## config.mk

```make
export PLATFORM = asap7
export DESIGN_NAME = hazard_ctrl_flat
export DESIGN_NICKNAME = d
export VERILOG_FILES = /design/src/rtl/hazard_ctrl_if.sv /design/src/rtl/hazard_ctrl.sv /design/src/flat_wrapper.sv
export SDC_FILE = /design/constraint.sdc
export NUM_CORES = 1
export LEC_CHECK = 0
export ABC_AREA = 1
export ABC_CLOCK_PERIOD_IN_PS = 460
export BUFFER_PORTS_ARGS = -buffer_cell BUFx2_ASAP7_75t_R
export CORE_MARGIN = 0.75
export CORE_UTILIZATION = 50
export CORNER = TC
export DETAILED_ROUTE_END_ITERATION = 6
export GPL_ROUTABILITY_DRIVEN = 0
export GPL_TIMING_DRIVEN = 1
export HOLD_SLACK_MARGIN = 15.0
export PLACE_DENSITY = 0.73
export REMOVE_ABC_BUFFERS = 1
export SYNTH_ARGS = -nofsm -noshare
export SYNTH_HDL_FRONTEND = slang
export SYNTH_SLANG_ARGS = --single-unit
```

## constraint.sdc

```tcl
# times in ps, capacitances in fF
create_clock -name i_clk -period 460 [get_ports i_clk]
set_clock_uncertainty 20 [all_clocks]
set_input_delay 92 -clock i_clk [delete_from_list [all_inputs] [get_ports i_clk]]
set_output_delay 92 -clock i_clk [all_outputs]
set_load 0.5 [all_outputs]
```

## src/rtl/hazard_ctrl_if.sv

```systemverilog
// Control bundle between the ID/EX pipeline datapath and the hazard sequencer.
// master = pipeline side (drives decoded ID bits and stall/redirect), slave = sequencer.
interface hazard_ctrl_if #(
    parameter int CNT_W = 16
);
    logic             i_id_insn_vld;
    logic [4:0]       i_id_rs1_addr;
    logic [4:0]       i_id_rs2_addr;
    logic             i_id_use_rs1;
    logic             i_id_use_rs2;
    logic [4:0]       i_id_rd_addr;
    logic             i_id_rd_wren;
    logic             i_id_mem_rden;
    logic             i_ex_redirect;
    logic             i_mem_stall;
    logic             i_cnt_clr;
    logic             o_pc_en;
    logic             o_if_id_en;
    logic             o_if_id_flush;
    logic             o_id_ex_flush;
    logic             o_pipe_en;
    logic [1:0]       o_fwd_a_sel;
    logic [1:0]       o_fwd_b_sel;
    logic [CNT_W-1:0] o_stall_cnt;
    logic [CNT_W-1:0] o_flush_cnt;

    modport master (
        output i_id_insn_vld, i_id_rs1_addr, i_id_rs2_addr, i_id_use_rs1, i_id_use_rs2,
               i_id_rd_addr, i_id_rd_wren, i_id_mem_rden, i_ex_redirect, i_mem_stall, i_cnt_clr,
        input  o_pc_en, o_if_id_en, o_if_id_flush, o_id_ex_flush, o_pipe_en,
               o_fwd_a_sel, o_fwd_b_sel, o_stall_cnt, o_flush_cnt
    );

    modport slave (
        input  i_id_insn_vld, i_id_rs1_addr, i_id_rs2_addr, i_id_use_rs1, i_id_use_rs2,
               i_id_rd_addr, i_id_rd_wren, i_id_mem_rden, i_ex_redirect, i_mem_stall, i_cnt_clr,
        output o_pc_en, o_if_id_en, o_if_id_flush, o_id_ex_flush, o_pipe_en,
               o_fwd_a_sel, o_fwd_b_sel, o_stall_cnt, o_flush_cnt
    );
endinterface

```

## src/rtl/hazard_ctrl.sv

```systemverilog
// 5-stage RV32I hazard sequencer: stall/flush enables, EX forwarding selects, perf counters.
// Zero-latency combinational decisions; i_mem_stall freezes everything (enables low, state held).
module hazard_ctrl #(
    parameter int CNT_W = 16
) (
    input  logic         i_clk,
    input  logic         i_rst_n,
    hazard_ctrl_if.slave bus
);
    typedef struct packed {
        logic [4:0] rd;
        logic       wren;
        logic       rden;
    } stage_t;

    typedef struct packed {
        stage_t     st;
        logic [4:0] rs1;
        logic [4:0] rs2;
        logic       use1;
        logic       use2;
    } ex_stage_t;

    ex_stage_t        r_ex;
    stage_t           r_mem;
    stage_t           r_wb;
    logic [CNT_W-1:0] r_stall_cnt;
    logic [CNT_W-1:0] r_flush_cnt;

    logic      w_load_use;
    logic      w_pc_en;
    logic      w_if_id_en;
    logic      w_if_id_flush;
    logic      w_id_ex_flush;
    logic      w_pipe_en;
    logic      w_inc_stall;
    logic      w_inc_flush;
    logic [1:0] w_fwd_a;
    logic [1:0] w_fwd_b;
    ex_stage_t w_ex_nxt;

    always_comb begin
        w_load_use = r_ex.st.rden && (r_ex.st.rd != 5'd0) && bus.i_id_insn_vld &&
                     ((bus.i_id_use_rs1 && (bus.i_id_rs1_addr == r_ex.st.rd)) ||
                      (bus.i_id_use_rs2 && (bus.i_id_rs2_addr == r_ex.st.rd)));
    end

    // A redirect kills the ID instruction, so its load-use hazard is moot.
    always_comb begin
        w_pc_en       = 1'b1;
        w_if_id_en    = 1'b1;
        w_if_id_flush = 1'b0;
        w_id_ex_flush = 1'b0;
        w_pipe_en     = 1'b1;
        w_inc_stall   = 1'b0;
        w_inc_flush   = 1'b0;
        if (bus.i_mem_stall) begin
            w_pc_en    = 1'b0;
            w_if_id_en = 1'b0;
            w_pipe_en  = 1'b0;
        end else if (bus.i_ex_redirect) begin
            w_if_id_flush = 1'b1;
            w_id_ex_flush = 1'b1;
            w_inc_flush   = 1'b1;
        end else if (w_load_use) begin
            w_pc_en       = 1'b0;
            w_if_id_en    = 1'b0;
            w_id_ex_flush = 1'b1;
            w_inc_stall   = 1'b1;
        end
    end

    always_comb begin
        w_fwd_a = 2'b00;
        w_fwd_b = 2'b00;
        if (r_mem.wren && (r_mem.rd != 5'd0) && r_ex.use1 && (r_mem.rd == r_ex.rs1))
            w_fwd_a = 2'b01;
        else if (r_wb.wren && (r_wb.rd != 5'd0) && r_ex.use1 && (r_wb.rd == r_ex.rs1))
            w_fwd_a = 2'b10;
        if (r_mem.wren && (r_mem.rd != 5'd0) && r_ex.use2 && (r_mem.rd == r_ex.rs2))
            w_fwd_b = 2'b01;
        else if (r_wb.wren && (r_wb.rd != 5'd0) && r_ex.use2 && (r_wb.rd == r_ex.rs2))
            w_fwd_b = 2'b10;
    end

    always_comb begin
        w_ex_nxt = '0;
        if (!w_id_ex_flush && bus.i_id_insn_vld) begin
            w_ex_nxt.st.rd   = bus.i_id_rd_addr;
            w_ex_nxt.st.wren = bus.i_id_rd_wren;
            w_ex_nxt.st.rden = bus.i_id_mem_rden;
            w_ex_nxt.rs1     = bus.i_id_rs1_addr;
            w_ex_nxt.rs2     = bus.i_id_rs2_addr;
            w_ex_nxt.use1    = bus.i_id_use_rs1;
            w_ex_nxt.use2    = bus.i_id_use_rs2;
        end
    end

    always_ff @(posedge i_clk or negedge i_rst_n) begin
        if (!i_rst_n) begin
            r_ex  <= '0;
            r_mem <= '0;
            r_wb  <= '0;
        end else if (!bus.i_mem_stall) begin
            r_wb  <= r_mem;
            r_mem <= r_ex.st;
            r_ex  <= w_ex_nxt;
        end
    end

    always_ff @(posedge i_clk or negedge i_rst_n) begin
        if (!i_rst_n) begin
            r_stall_cnt <= '0;
            r_flush_cnt <= '0;
        end else if (bus.i_cnt_clr) begin
            r_stall_cnt <= '0;
            r_flush_cnt <= '0;
        end else begin
            if (w_inc_stall && (r_stall_cnt != '1))
                r_stall_cnt <= r_stall_cnt + 1'b1;
            if (w_inc_flush && (r_flush_cnt != '1))
                r_flush_cnt <= r_flush_cnt + 1'b1;
        end
    end

    assign bus.o_pc_en       = w_pc_en;
    assign bus.o_if_id_en    = w_if_id_en;
    assign bus.o_if_id_flush = w_if_id_flush;
    assign bus.o_id_ex_flush = w_id_ex_flush;
    assign bus.o_pipe_en     = w_pipe_en;
    assign bus.o_fwd_a_sel   = w_fwd_a;
    assign bus.o_fwd_b_sel   = w_fwd_b;
    assign bus.o_stall_cnt   = r_stall_cnt;
    assign bus.o_flush_cnt   = r_flush_cnt;
endmodule
```

## src/flat_wrapper.sv

```systemverilog
// flat-port wrapper written by rule: the top's interface ports become plain ports
module hazard_ctrl_flat 
#(
    parameter int CNT_W = 16
)
  (i_clk, i_rst_n, bus_i_id_insn_vld, bus_i_id_rs1_addr, bus_i_id_rs2_addr, bus_i_id_use_rs1, bus_i_id_use_rs2, bus_i_id_rd_addr, bus_i_id_rd_wren, bus_i_id_mem_rden, bus_i_ex_redirect, bus_i_mem_stall, bus_i_cnt_clr, bus_o_pc_en, bus_o_if_id_en, bus_o_if_id_flush, bus_o_id_ex_flush, bus_o_pipe_en, bus_o_fwd_a_sel, bus_o_fwd_b_sel, bus_o_stall_cnt, bus_o_flush_cnt);
  hazard_ctrl_if #(.CNT_W(CNT_W)) bus_i ();
  input  logic i_clk;
  input  logic i_rst_n;
  input wire logic [$bits(bus_i.i_id_insn_vld)-1:0] bus_i_id_insn_vld;
  input wire logic [$bits(bus_i.i_id_rs1_addr)-1:0] bus_i_id_rs1_addr;
  input wire logic [$bits(bus_i.i_id_rs2_addr)-1:0] bus_i_id_rs2_addr;
  input wire logic [$bits(bus_i.i_id_use_rs1)-1:0] bus_i_id_use_rs1;
  input wire logic [$bits(bus_i.i_id_use_rs2)-1:0] bus_i_id_use_rs2;
  input wire logic [$bits(bus_i.i_id_rd_addr)-1:0] bus_i_id_rd_addr;
  input wire logic [$bits(bus_i.i_id_rd_wren)-1:0] bus_i_id_rd_wren;
  input wire logic [$bits(bus_i.i_id_mem_rden)-1:0] bus_i_id_mem_rden;
  input wire logic [$bits(bus_i.i_ex_redirect)-1:0] bus_i_ex_redirect;
  input wire logic [$bits(bus_i.i_mem_stall)-1:0] bus_i_mem_stall;
  input wire logic [$bits(bus_i.i_cnt_clr)-1:0] bus_i_cnt_clr;
  output wire logic [$bits(bus_i.o_pc_en)-1:0] bus_o_pc_en;
  output wire logic [$bits(bus_i.o_if_id_en)-1:0] bus_o_if_id_en;
  output wire logic [$bits(bus_i.o_if_id_flush)-1:0] bus_o_if_id_flush;
  output wire logic [$bits(bus_i.o_id_ex_flush)-1:0] bus_o_id_ex_flush;
  output wire logic [$bits(bus_i.o_pipe_en)-1:0] bus_o_pipe_en;
  output wire logic [$bits(bus_i.o_fwd_a_sel)-1:0] bus_o_fwd_a_sel;
  output wire logic [$bits(bus_i.o_fwd_b_sel)-1:0] bus_o_fwd_b_sel;
  output wire logic [$bits(bus_i.o_stall_cnt)-1:0] bus_o_stall_cnt;
  output wire logic [$bits(bus_i.o_flush_cnt)-1:0] bus_o_flush_cnt;
  assign bus_i.i_id_insn_vld = bus_i_id_insn_vld;
  assign bus_i.i_id_rs1_addr = bus_i_id_rs1_addr;
  assign bus_i.i_id_rs2_addr = bus_i_id_rs2_addr;
  assign bus_i.i_id_use_rs1 = bus_i_id_use_rs1;
  assign bus_i.i_id_use_rs2 = bus_i_id_use_rs2;
  assign bus_i.i_id_rd_addr = bus_i_id_rd_addr;
  assign bus_i.i_id_rd_wren = bus_i_id_rd_wren;
  assign bus_i.i_id_mem_rden = bus_i_id_mem_rden;
  assign bus_i.i_ex_redirect = bus_i_ex_redirect;
  assign bus_i.i_mem_stall = bus_i_mem_stall;
  assign bus_i.i_cnt_clr = bus_i_cnt_clr;
  assign bus_o_pc_en = bus_i.o_pc_en;
  assign bus_o_if_id_en = bus_i.o_if_id_en;
  assign bus_o_if_id_flush = bus_i.o_if_id_flush;
  assign bus_o_id_ex_flush = bus_i.o_id_ex_flush;
  assign bus_o_pipe_en = bus_i.o_pipe_en;
  assign bus_o_fwd_a_sel = bus_i.o_fwd_a_sel;
  assign bus_o_fwd_b_sel = bus_i.o_fwd_b_sel;
  assign bus_o_stall_cnt = bus_i.o_stall_cnt;
  assign bus_o_flush_cnt = bus_i.o_flush_cnt;
  hazard_ctrl #(.CNT_W(CNT_W)) u_core (.i_clk(i_clk), .i_rst_n(i_rst_n), .bus(bus_i));
endmodule
```

## After elaboration in Yosys (flattened, before gate mapping)

Index checks and enable logic that the tools add are counted.

- Flip-flop bits (word level): 63
- Input bits: 25
- Output and inout bits: 41
- Logic and storage cells: 68

- Add/sub/neg operators: 2
- Eq/ne operators: 8
- Mux-type cells: 20
- Reductions and logical operators: 25

Operator list:

| cell | count |
|---|---|
| 2-to-1 mux 16 bit | 4 |
| adder 16 x 1 -> 16 bit (second input constant) | 2 |
| != test 16 bit (second input constant) | 2 |
| equality test 5 bit | 6 |
| 2-to-1 mux 19 bit | 1 |
| logical AND 1 bit | 18 |
| nonzero test 5 bit | 3 |
| 2-to-1 mux 1 bit | 11 |
| 2-to-1 mux 2 bit | 4 |
| nonzero test 2 bit | 2 |
| logical NOT 1 bit | 1 |
| logical OR 1 bit | 1 |

## Logic depth before layout (Yosys ltp)

Gate-level depths: netlist of run 1.

- Word-level depth: 10
- Gate-level depth with buffers: 11

## Worst setup path after synthesis of run 1

Ideal clock, no wire load.

- Kind: input to output
- From: in bus_i_mem_stall
- To: out bus_o_pc_en
- Arrival time: 243.8 ps
- Setup slack: 104.2 ps
- Stages: 5
- Buffers on the path: 3
- Cell sequence: BUFx2 INVx1 BUFx2 OA21x2 BUFx2

- Word-level cells in the longest chain between the ends: 1

RTL lines:

| item | RTL line | text |
|---|---|---|
| start, declared | flat_wrapper.sv:19 | `input wire logic [$bits(bus_i.i_mem_stall)-1:0] bus_i_mem_stall;` |
| 2-to-1 mux 1 bit | -- |  |
| end, declared | flat_wrapper.sv:21 | `output wire logic [$bits(bus_i.o_pc_en)-1:0] bus_o_pc_en;` |

Every way passes these cells.

## Worst setup path in the final report of run 1

- From: reg u_core.r_ex[15] (netlist name)
- To: out bus_o_id_ex_flush

- Word-level cells in the longest chain between the ends: 7
- Elaborated cells on any way between the ends: 12
- Classes of those cells: eq/ne (2); mux (3); reduce/logical (7)

RTL lines:

| item | RTL line | text |
|---|---|---|
| start, declared | hazard_ctrl.sv:24 | `ex_stage_t r_ex;` |
| start signal, assigned | hazard_ctrl.sv:107 | `r_ex <= w_ex_nxt;` |
| equality test 5 bit (tied with other cells) | hazard_ctrl.sv:44 | `((bus.i_id_use_rs1 && (bus.i_id_rs1_addr == r_ex.st.rd)) \|\|` |
| logical AND 1 bit (on tied branches) | hazard_ctrl.sv:44, hazard_ctrl.sv:43, hazard_ctrl.sv:45 |  |
| logical OR 1 bit / logical AND 1 bit (equally long branches) | hazard_ctrl.sv:44, hazard_ctrl.sv:43 |  |
| logical AND 1 bit * | hazard_ctrl.sv:43 | `w_load_use = r_ex.st.rden && (r_ex.st.rd != 5'd0) && bus.i_id_insn_vld &&` |
| 2-to-1 mux 1 bit * | hazard_ctrl.sv:65 | `end else if (w_load_use) begin` |
| 2-to-1 mux 1 bit * | hazard_ctrl.sv:61 | `end else if (bus.i_ex_redirect) begin` |
| 2-to-1 mux 1 bit * | hazard_ctrl.sv:57 | `if (bus.i_mem_stall) begin` |
| end, declared | flat_wrapper.sv:24 | `output wire logic [$bits(bus_i.o_id_ex_flush)-1:0] bus_o_id_ex_flush;` |

Every way passes the cells marked *; elsewhere a longest branch is shown, timed or not.

==> run metrics, run 1 <==
DP Wirelength 857 um; f_max 2250 MHz; CP top delay family flip-flops; Initial Util 51.4%; vias in the first global route 4,169; Crit-path slowest cell DFFASRHQNx1; Slowest Stage Delay on Critical Path 92 ps; Final Hold Viols 0; Final WS setup 16.1 ps; Switch Pwr 0.000119 W; Lkg Pwr 51.4 nW; share of post-route cells with drive strength above 1 29.7%; status completed; sequential power share 37.0%; adder-cell area share of the yosys netlist 0%; Worst Tran Pin Value 210 ps; post-synthesis register bit count 63; Root Buffer BUFx4; final WL 1150 um; Layout Nets 600; Die Wd 12.8 um; row count 41; top cell type by total area after synthesis DFFASRHQNx1; CP max FO 7; CTS clk-pin slew, worst paths 21 ps; Buf/Inv on CP 2; Worst setup SP type register; area share of and/or/nand/nor cells after synthesis 28.6%; Cell Area, Synth 64.2 um2; clk buf depth 2; Worst EP arrival 332 ps; Total GRT Usage 8.98%; ys flop type DFFASRHQNx1; post-layout instance area 75.2 um2; min cycle time layout 444 ps; Layout area overhead 17.0%; synthesized instance count 448; routed length per instance 1.73 um; Tightest Hold Check Type input port to register; Post-synth ARST share 100%; complex-gate fraction of the synthesized area 16.9%; Fin Hold WS 29.2 ps; RSZ-0062 raised after global routing no; drt via density 6.49; Synth top area share 37.2%; xor and xnor area share after synthesis 10.7%; Die Area 165 um2; Int Pwr 0.000229 W; sw frac 34.2%; main combinational cell family by area after synthesis simple AND/OR/NAND/NOR gates; origin of the critical flop-to-flop path u_core.bus.o_flush_cnt[1]$_DFFE_PN0P_; clock power share 38.2%; max_cap viols 0; Residual DRC 0; CTS tree done; Antenna Nets Post-Route 0; core area 125 um2; Critical Path Source u_core.r_ex[15]$_DFFE_PN0N_; Synth area leaders DFFASRHQNx1 (37%), NAND2x1 (9.4%), XOR2x2 (7.0%); placed inst area 72.9 um2; crit-path most repeated cell NOR2x1; # IOs 66; WS Path Type register to output pin; Final setup viols 0; Mapped Avg Cell Area 0.143 um2; grt ovf 0; CTS resizes 0; largest net degree at the start of global routing 64; post-synthesis cell type count 31; worst hold start bus_i_id_rd_addr[4]; Rel. slew slack 34.3%; post-synthesis sequential area ratio 37.2%; post-route clock period utilization 96.5%; CTS H-Tree Depth 3; worst-skew pair later-pin latency 63 ps; crit path capture type output pin; FILL cells 696; Logic pwr share 24.9%; CTS buffer count 9; post-cts hold buffer count 0; critical path, cell by cell XNOR2x2 > NOR2x1 > NAND2x1 > NOR2x1 > OAI21x1 > AO21x1 > INVx1 > BUFx2; Post CTS Setup Buffer Count 0; Pre-Repair DR Iteration Count 3; clock net sink count 63; fin. max-slew vios 0; vias 4,294; Place WS 75.9 ps; global-route wire length before repair 1890 um; power per cell area 4630 nW/um2; Peak VDD IR 2.65 mV; Ant. Diodes 0; initial DRC count 103; Worst EP required 348 ps; Die Y 12.8 um; Yosys warnings 1; port bufs 65; Final Util 60.2%
## Yosys cell counts, types with 3 or more instances
cell and count:
AND2x2 11, AND3x1 8, AND4x1 3, AND5x1 3, AO21x1 21, AOI21x1 26
BUFx2 13, BUFx3 5, DFFASRHQNx1 63, INVx1 46, INVx2 6, NAND2x1 69
NAND2x2 4, NAND3x1 13, NAND3x2 4, NOR2x1 43, NOR2x2 3, NOR3x1 6
OA21x2 4, OAI21x1 23, OAI22x1 19, XNOR2x2 15, XOR2x2 28
## final timing paths
kind | endpoint | slack, ps | depth (start not counted)
worst max-delay path | bus_o_id_ex_flush | 16 | 8
worst min-delay path | u_core.r_ex[18]$_DFFE_PN0N_ | 29 | 3
worst max register to register | u_core.bus.o_flush_cnt[3]$_DFFE_PN0P_ | 86 | 9
worst min register to register | u_core.bus.o_flush_cnt[13]$_DFFE_PN0P_ | 37 | 1
max in group asynchronous | u_core.bus.o_stall_cnt[6]$_DFFE_PN0P_ | 315 | 2
min in group asynchronous | u_core.bus.o_flush_cnt[5]$_DFFE_PN0P_ | 51 | 2
## through the flow
stage	power (W)	TNS, ps	instances
2_1_floorplan	0.000196	-820	490
3_3_place_gp	0.000216	0	643
3_5_place_dp	0.000217	0	643
4_1_cts	0.000349	0	659
5_1_grt	0.000361	0	662
6_report	0.000348	0	662
## flip-flops by register name, indices dropped and copies added, names as in the netlist
register                count
u_core.r_wb                 6
u_core.r_mem                6
u_core.bus.o_stall_cnt     16
u_core.r_ex                19
u_core.bus.o_flush_cnt     16
## layout by cell type (no fill, tap or decap), types with 3 or more instances in the layout
master / instances
NAND3x1: 13
NAND2x1: 69
BUFx2: 67
NAND2x2: 4
TIEHIx1: 63
INVx2: 7
NOR2x2: 3
OAI22x1: 19
AOI21x1: 26
BUFx3: 8
DFFASRHQNx1: 63
AND3x1: 8
NOR2x1: 43
OAI21x1: 23
AND2x2: 11
AND5x1: 3
OA21x2: 4
NAND3x2: 4
XNOR2x2: 15
AO21x1: 21
BUFx4: 9
NOR3x1: 6
XOR2x2: 28
BUFx10: 3
INVx1: 45
AND4x1: 3
## per-layer routing
layer	vias up	wire (um)	track usage, %
M1	1625	-	-
M2	2405	431	19.9
M3	213	586	18.3
M4	51	89	2.69
M5	0	39	3.16
M6	0	0	0
M7	-	0	0
## worst register-to-register path, stage by stage (launching register included)
cell and delay [ps]:
DFFASRHQNx1 76, NOR2x1 30, NAND2x2 26, NOR2x2 23, NAND3x2 25, NOR3x2 23, AOI21x1 53, BUFx3 50
NAND3x1 19, OAI21x1 11
## power groups by stage
| stage | clock [W] | sequential [W] | combinational [W] |
|---|---|---|---|
| floorplan | 0 | 0.000130 | 0.0000659 |
| global placement | 0 | 0.000132 | 0.0000839 |
| detailed placement | 0 | 0.000132 | 0.0000849 |
| CTS | 0.000135 | 0.000129 | 0.0000851 |
| global route | 0.000140 | 0.000130 | 0.0000911 |
| finish | 0.000133 | 0.000129 | 0.0000866 |
## layout make-up
type / instances / area (um2) / share of cell area, %
Multi-Input combinational cell: 310 / 36.1 / 48.0
Tap cell: 82 / 2.39 / 3.18
Clock buffer: 15 / 1.85 / 2.46
Timing Repair Buffer: 74 / 5.58 / 7.43
Sequential cell: 63 / 23.9 / 31.8
Clock inverter: 1 / 0.0729 / 0.0970
Tie cell: 63 / 2.76 / 3.66
Inverter: 54 / 2.54 / 3.37
## cells by family (layout without fill, tap and decap cells)
kind of cell,after synthesis,count (layout)
simple gates,173,173
compound gates,94,94
buf+inv,74,144
xor+xnor,43,43
flops,63,63
other cells,1,63
No activity file was read; power rests on OpenSTA's default activity.
==> run 2, diff against run 1 <==
--- a/config.mk
+++ b/config.mk
@@ -8,7 +8,7 @@
 export ABC_AREA = 1
 export ABC_CLOCK_PERIOD_IN_PS = 460
 export BUFFER_PORTS_ARGS = -buffer_cell BUFx2_ASAP7_75t_R
-export CORE_MARGIN = 0.75
+export CORE_MARGIN = 1
 export CORE_UTILIZATION = 50
 export CORNER = TC
 export DETAILED_ROUTE_END_ITERATION = 6
==> run metrics, run 2 (synthesis gave the netlist of run 1 again) <==
drt via density 6.40 (was 6.49); Worst setup SP type register (unchanged); largest reg by FF count u_core.r_ex (unchanged); placed cells 643 (unchanged); Worst Tran Pin Value 173 ps (was 210 ps); R2R depth 9 (unchanged); Pre-Repair DR Iteration Count 4 (was 3); Die Wd 13.3 um (was 12.8 um); Worst EP required 348 ps (about the same); final WL 1150 um (about the same); max_cap viols 0 (unchanged); CTS clk-pin slew, worst paths 21 ps (about the same); vias 4,239 (was 4,294); Initial Util 51.4% (unchanged); core area 125 um2 (unchanged); max reg flops 19 (unchanged); CTS H-Tree Depth 3 (unchanged); Rel. slew slack 45.8% (was 34.3%); min cycle time layout 447 ps (was 444 ps); Layout area overhead 17.3% (was 17.0%); setup slack, reg-to-reg 82 ps (was 86 ps); Peak VDD IR 2.68 mV (was 2.65 mV); CP Capture Point bus_o_id_ex_flush (unchanged); Ant. Diodes 0 (unchanged); wl on M2 438 um (was 431 um); routed length per instance 1.74 um (was 1.73 um); Residual DRC 0 (unchanged); port bufs 65 (unchanged); wire length on M4 99 um (was 89 um); Die Area 178 um2 (was 165 um2); clock net sink count 63 (unchanged); Final setup viols 0 (unchanged); Pwr Total 0.000351 W (was 0.000348 W); vias in the first global route 4,084 (was 4,169); most frequent cells in the layout NAND2x1 (69), BUFx2 (66), DFFASRHQNx1 (63), TIEHIx1 (63), INVx1 (45) (was NAND2x1 (69), BUFx2 (67), DFFASRHQNx1 (63), TIEHIx1 (63), INVx1 (45)); CTS tree done (unchanged); worst-skew pair later-pin latency 62 ps (was 63 ps); Lkg Pwr 51.6 nW (was 51.4 nW); Antenna Nets Post-Route 0 (unchanged); f_max 2240 MHz (was 2250 MHz); WS Path Type register to output pin (unchanged); CP max FO 7 (unchanged); CTS buffer count 9 (unchanged); most common cell after layout, fill and taps aside NAND2x1 (unchanged); global-route wire length before repair 1910 um (was 1890 um); initial DRC count 98 (was 103); clk buf depth 2 (unchanged); RR Endpoint u_core.bus.o_flush_cnt[12]$_DFFE_PN0P_ (was u_core.bus.o_flush_cnt[3]$_DFFE_PN0P_); Total GRT Usage 8.27% (was 8.98%); fin. max-slew vios 0 (unchanged); M3 WL 566 um (was 586 um); RSZ-0062 raised after global routing no (unchanged); # IOs 66 (unchanged); origin of the critical flop-to-flop path u_core.bus.o_flush_cnt[1]$_DFFE_PN0P_ (unchanged); Post-Layout Cell Count 662 (unchanged); Die Y 13.3 um (was 12.8 um); Final Hold Viols 0 (unchanged); post-route clock period utilization 97.2% (was 96.5%); power per cell area 4660 nW/um2 (was 4630 nW/um2); Worst EP arrival 335 ps (was 332 ps); largest net degree at the start of global routing 37 (was 64); crit path capture type output pin (unchanged); status completed (unchanged); grt ovf 0 (unchanged); DP Wirelength 874 um (was 857 um); Critical Path Source u_core.r_ex[15]$_DFFE_PN0N_ (unchanged); FILL cells 673 (was 696); Layout Nets 600 (unchanged); Tightest Hold Check Type input port to register (unchanged); row count 41 (unchanged); Root Buffer BUFx4 (unchanged); share of post-route cells with drive strength above 1 29.7% (unchanged)
## run 2: worst min-delay path by stage
stage / slack, ps / from / cells after the start / to
detailed placement: 37 / u_core.bus.o_flush_cnt[13]$_DFFE_PN0P_ / 1 / u_core.bus.o_flush_cnt[13]$_DFFE_PN0P_
CTS: 29 / bus_i_id_rd_addr[1] / 3 / u_core.r_ex[15]$_DFFE_PN0N_
global placement: 37 / u_core.bus.o_flush_cnt[13]$_DFFE_PN0P_ / 1 / u_core.bus.o_flush_cnt[13]$_DFFE_PN0P_
finish: 31 / bus_i_id_rd_addr[4] / 3 / u_core.r_ex[18]$_DFFE_PN0N_
floorplan: 35 / u_core.bus.o_flush_cnt[13]$_DFFE_PN0P_ / 1 / u_core.bus.o_flush_cnt[13]$_DFFE_PN0P_
global route: 26 / bus_i_id_rd_addr[4] / 3 / u_core.r_ex[18]$_DFFE_PN0N_
## run 2: timing repair
action | in CTS | in global routing
gates resized for setup | 0 | 0
endpoints found under the setup margin | 0 | 1
setup buffers | 0 | 3
hold buffers | 0 | 0
## run 2: metal layers
metal  GRT usage [%]  up-vias  part of all wire (%)
M7                 0        -                     0
M1                 -     1626                     -
M5              3.43        0                   4.2
M3              16.3      213                    49
M2              18.5     2346                    38
M6                 0        0                     0
M4              2.53       54                   8.6
## run 2: worst max-delay path: stages (launching register included)
cell and delay, ps:
DFFASRHQNx1 93, XNOR2x2 53, NOR2x1 14, NAND2x1 11
NOR2x1 13, OAI21x1 17, AO21x1 36, INVx1 14
BUFx2 19
## run 2: cell type report
cell class                      count  area (um2)  share of cell area, %
Clock buffer                       15        1.92                   2.56
Clock inverter                      1      0.0729                 0.0968
Inverter                           54        2.54                   3.37
Multi-Input combinational cell    310        36.1                   47.9
Sequential cell                    63        23.9                   31.7
Tap cell                           82        2.39                   3.17
Tie cell                           63        2.76                   3.66
Timing Repair Buffer               74        5.64                   7.49
## run 2: power by group
part | internal [W] | switching (W) | leakage [nW]
clock | 0.0000777 | 0.0000577 | 2.55
combinational | 0.0000403 | 0.0000460 | 39.6
sequential | 0.000115 | 0.0000143 | 9.49
total | 0.000233 | 0.000118 | 51.6
## run 2: per-stage QoR
stage | hold slack (ps) | setup slack, ps | TNS [ps] | utilization [%] | instance area [um2]
2_1_floorplan | 35.0 | -67.9 | -820 | - | 65.3
3_3_place_gp | 36.9 | 75.5 | 0 | 58.4 | 73.0
3_5_place_dp | 37.4 | 71.3 | 0 | 58.4 | 73.0
4_1_cts | 28.5 | 8.06 | 0 | 60.0 | 75.0
5_1_grt | 25.9 | 0.0921 | 0 | 60.3 | 75.3
6_report | 30.5 | 12.9 | 0 | 60.3 | 75.3
==> run 3, diff against run 2 <==
--- a/config.mk
+++ b/config.mk
@@ -8,6 +8,7 @@
 export ABC_AREA = 1
 export ABC_CLOCK_PERIOD_IN_PS = 460
 export BUFFER_PORTS_ARGS = -buffer_cell BUFx2_ASAP7_75t_R
+export CORE_ASPECT_RATIO = 1.75
 export CORE_MARGIN = 1
 export CORE_UTILIZATION = 50
 export CORNER = TC
==> run metrics, run 3 (synthesis gave the netlist of run 1 again) <==
final WL 1230 um (was 1150 um); wl on M2 404 um (was 438 um); Worst setup SP type register (unchanged); status completed (unchanged); Final Hold Viols 0 (unchanged); most frequent cells in the layout NAND2x1 (69), BUFx2 (67), DFFASRHQNx1 (63), TIEHIx1 (63), INVx1 (45) (was NAND2x1 (69), BUFx2 (66), DFFASRHQNx1 (63), TIEHIx1 (63), INVx1 (45)); share of post-route cells with drive strength above 1 29.3% (was 29.7%); row count 55 (was 41); Tightest Hold Check Type input port to asynchronous set/reset pin (was input port to register); port bufs 65 (unchanged); Worst EP arrival 334 ps (was 335 ps); vias in the first global route 4,160 (was 4,084); initial DRC count 75 (was 98); CTS clk-pin slew, worst paths 22 ps (was 21 ps); Root Buffer BUFx4 (unchanged); Final setup viols 0 (unchanged); Antenna Nets Post-Route 0 (unchanged); max_cap viols 0 (unchanged); core area 127 um2 (was 125 um2); Crit-path slowest cell DFFASRHQNx1 (unchanged); RSZ-0062 raised after global routing no (unchanged); Residual DRC 0 (unchanged); Initial Util 50.7% (was 51.4%); Die Y 17.0 um (was 13.3 um); routed length per instance 1.78 um (was 1.74 um); min cycle time layout 446 ps (was 447 ps); WS Path Type register to output pin (unchanged); Die Area 180 um2 (was 178 um2); post-layout instance area 75.7 um2 (was 75.3 um2); CTS buffer count 9 (unchanged); crit path capture type output pin (unchanged); # IOs 66 (unchanged); Rel. slew slack 57.1% (was 45.8%); fin. max-slew vios 0 (unchanged); critical path, cell by cell XNOR2x2 > INVx1 > NAND2x1 > NOR2x1 > OAI21x1 > AO21x1 > INVx1 > BUFx2 (was XNOR2x2 > NOR2x1 > NAND2x1 > NOR2x1 > OAI21x1 > AO21x1 > INVx1 > BUFx2); post-cts hold buffer count 0 (unchanged); FILL cells 742 (was 673); placed inst area 73.9 um2 (was 73.0 um2); Die Wd 10.6 um (was 13.3 um); Lkg Pwr 50.9 nW (was 51.6 nW); Layout Nets 597 (was 600); power per cell area 4470 nW/um2 (was 4660 nW/um2); post-route clock period utilization 96.9% (was 97.2%); Total GRT Usage 8.83% (was 8.27%); wire length on M4 85 um (was 99 um); clk buf depth 2 (unchanged); area of the multi-input gates 36.1 um2 (unchanged); Slowest Stage Delay on Critical Path 98 ps (was 93 ps); CTS resizes 0 (unchanged); CP max FO 8 (was 7); largest reg by FF count u_core.r_ex (unchanged); global-route wire length before repair 2010 um (was 1910 um); worst-skew pair later-pin latency 62 ps (about the same); CTS tree done (unchanged); Worst EP required 348 ps (about the same); M3 WL 691 um (was 566 um); Pre-Repair DR Iteration Count 4 (unchanged); Peak VDD IR 1.87 mV (was 2.68 mV); Final TNS setup 0 ps (unchanged); DP Wirelength 946 um (was 874 um); most common cell after layout, fill and taps aside NAND2x1 (unchanged); Worst Tran Pin Value 137 ps (was 173 ps); Reg area 23.9 um2 (unchanged); grt ovf 0 (unchanged); crit-path most repeated cell INVx1 (was NOR2x1); Layout area overhead 17.8% (was 17.3%); vias 4,232 (was 4,239); drt via density 6.16 (was 6.40); CTS H-Tree Depth 3 (unchanged); f_max 2240 MHz (about the same); clock net sink count 63 (unchanged); largest net degree at the start of global routing 64 (was 37); max reg flops 19 (unchanged); Post CTS Setup Buffer Count 0 (unchanged); Ant. Diodes 0 (unchanged)
==> run 3: routing by layer <==
| metal | GRT usage [%] | part of all wire [%] |
|---|---|---|
| M7 | 0 | 0 |
| M5 | 3.10 | 3.7 |
| M2 | 17.0 | 33 |
| M3 | 20.3 | 56 |
| M6 | 0 | 0 |
| M4 | 2.23 | 6.9 |
==> run 3: layout make-up <==
class	count	share of cell area (%)
multi-input cells	310	47.7
inverters	54	3.35
repair buffers	71	7.18
well taps	110	4.24
clock inverters	2	0.193
flip-flops and latches	63	31.5
clock buffers	14	2.14
tie cells	63	3.64
==> run 3: worst max-delay path, delay by kind of cell, from the launching register on <==
family	cells	cell delay, ps
AO/OA/AOI/OAI	2	51
XOR/XNOR	1	54
buffers and inverters	3	43
flip-flops	1	98
AND/OR/NAND/NOR	2	24
==> run 3: path summary, 6_finish.rpt <==
| path | from | cells after the start | slack (ps) | to |
|---|---|---|---|---|
| setup / recovery | u_core.r_ex[17]$_DFFE_PN0N_ | 8 | 14 | bus_o_id_ex_flush |
| hold / removal | i_rst_n | 2 | 24 | u_core.bus.o_stall_cnt[8]$_DFFE_PN0P_ |
| setup reg to reg | u_core.bus.o_stall_cnt[3]$_DFFE_PN0P_ | 10 | 88 | u_core.bus.o_stall_cnt[2]$_DFFE_PN0P_ |
| hold reg to reg | u_core.bus.o_flush_cnt[7]$_DFFE_PN0P_ | 1 | 37 | u_core.bus.o_flush_cnt[7]$_DFFE_PN0P_ |
| max in group asynchronous | i_rst_n | 2 | 346 | u_core.r_wb[1]$_DFFE_PN0N_ |
| min in group i_clk | bus_i_id_rd_addr[2] | 3 | 31 | u_core.r_ex[16]$_DFFE_PN0N_ |
==> run 3: through the flow <==
stage	hold WS [ps]	power [W]	util, %	worst slack [ps]	instances
after floorplan	35.0	0.000196	-	-67.9	490
after CTS	29.4	0.000340	59.7	12.3	687
after global placement	36.6	0.000217	58.4	76.9	671
after detailed placement	37.2	0.000219	58.4	76.5	671
final	23.8	0.000339	59.7	14.4	687
after global routing	21.1	0.000350	59.7	2.69	687
==> run 3: power breakdown <==
group | leakage, nW | internal (W) | switching, W
registers | 9.49 | 0.000115 | 0.0000151
clock network | 2.15 | 0.0000644 | 0.0000584
logic | 39.2 | 0.0000397 | 0.0000461
total | 50.9 | 0.000219 | 0.000120
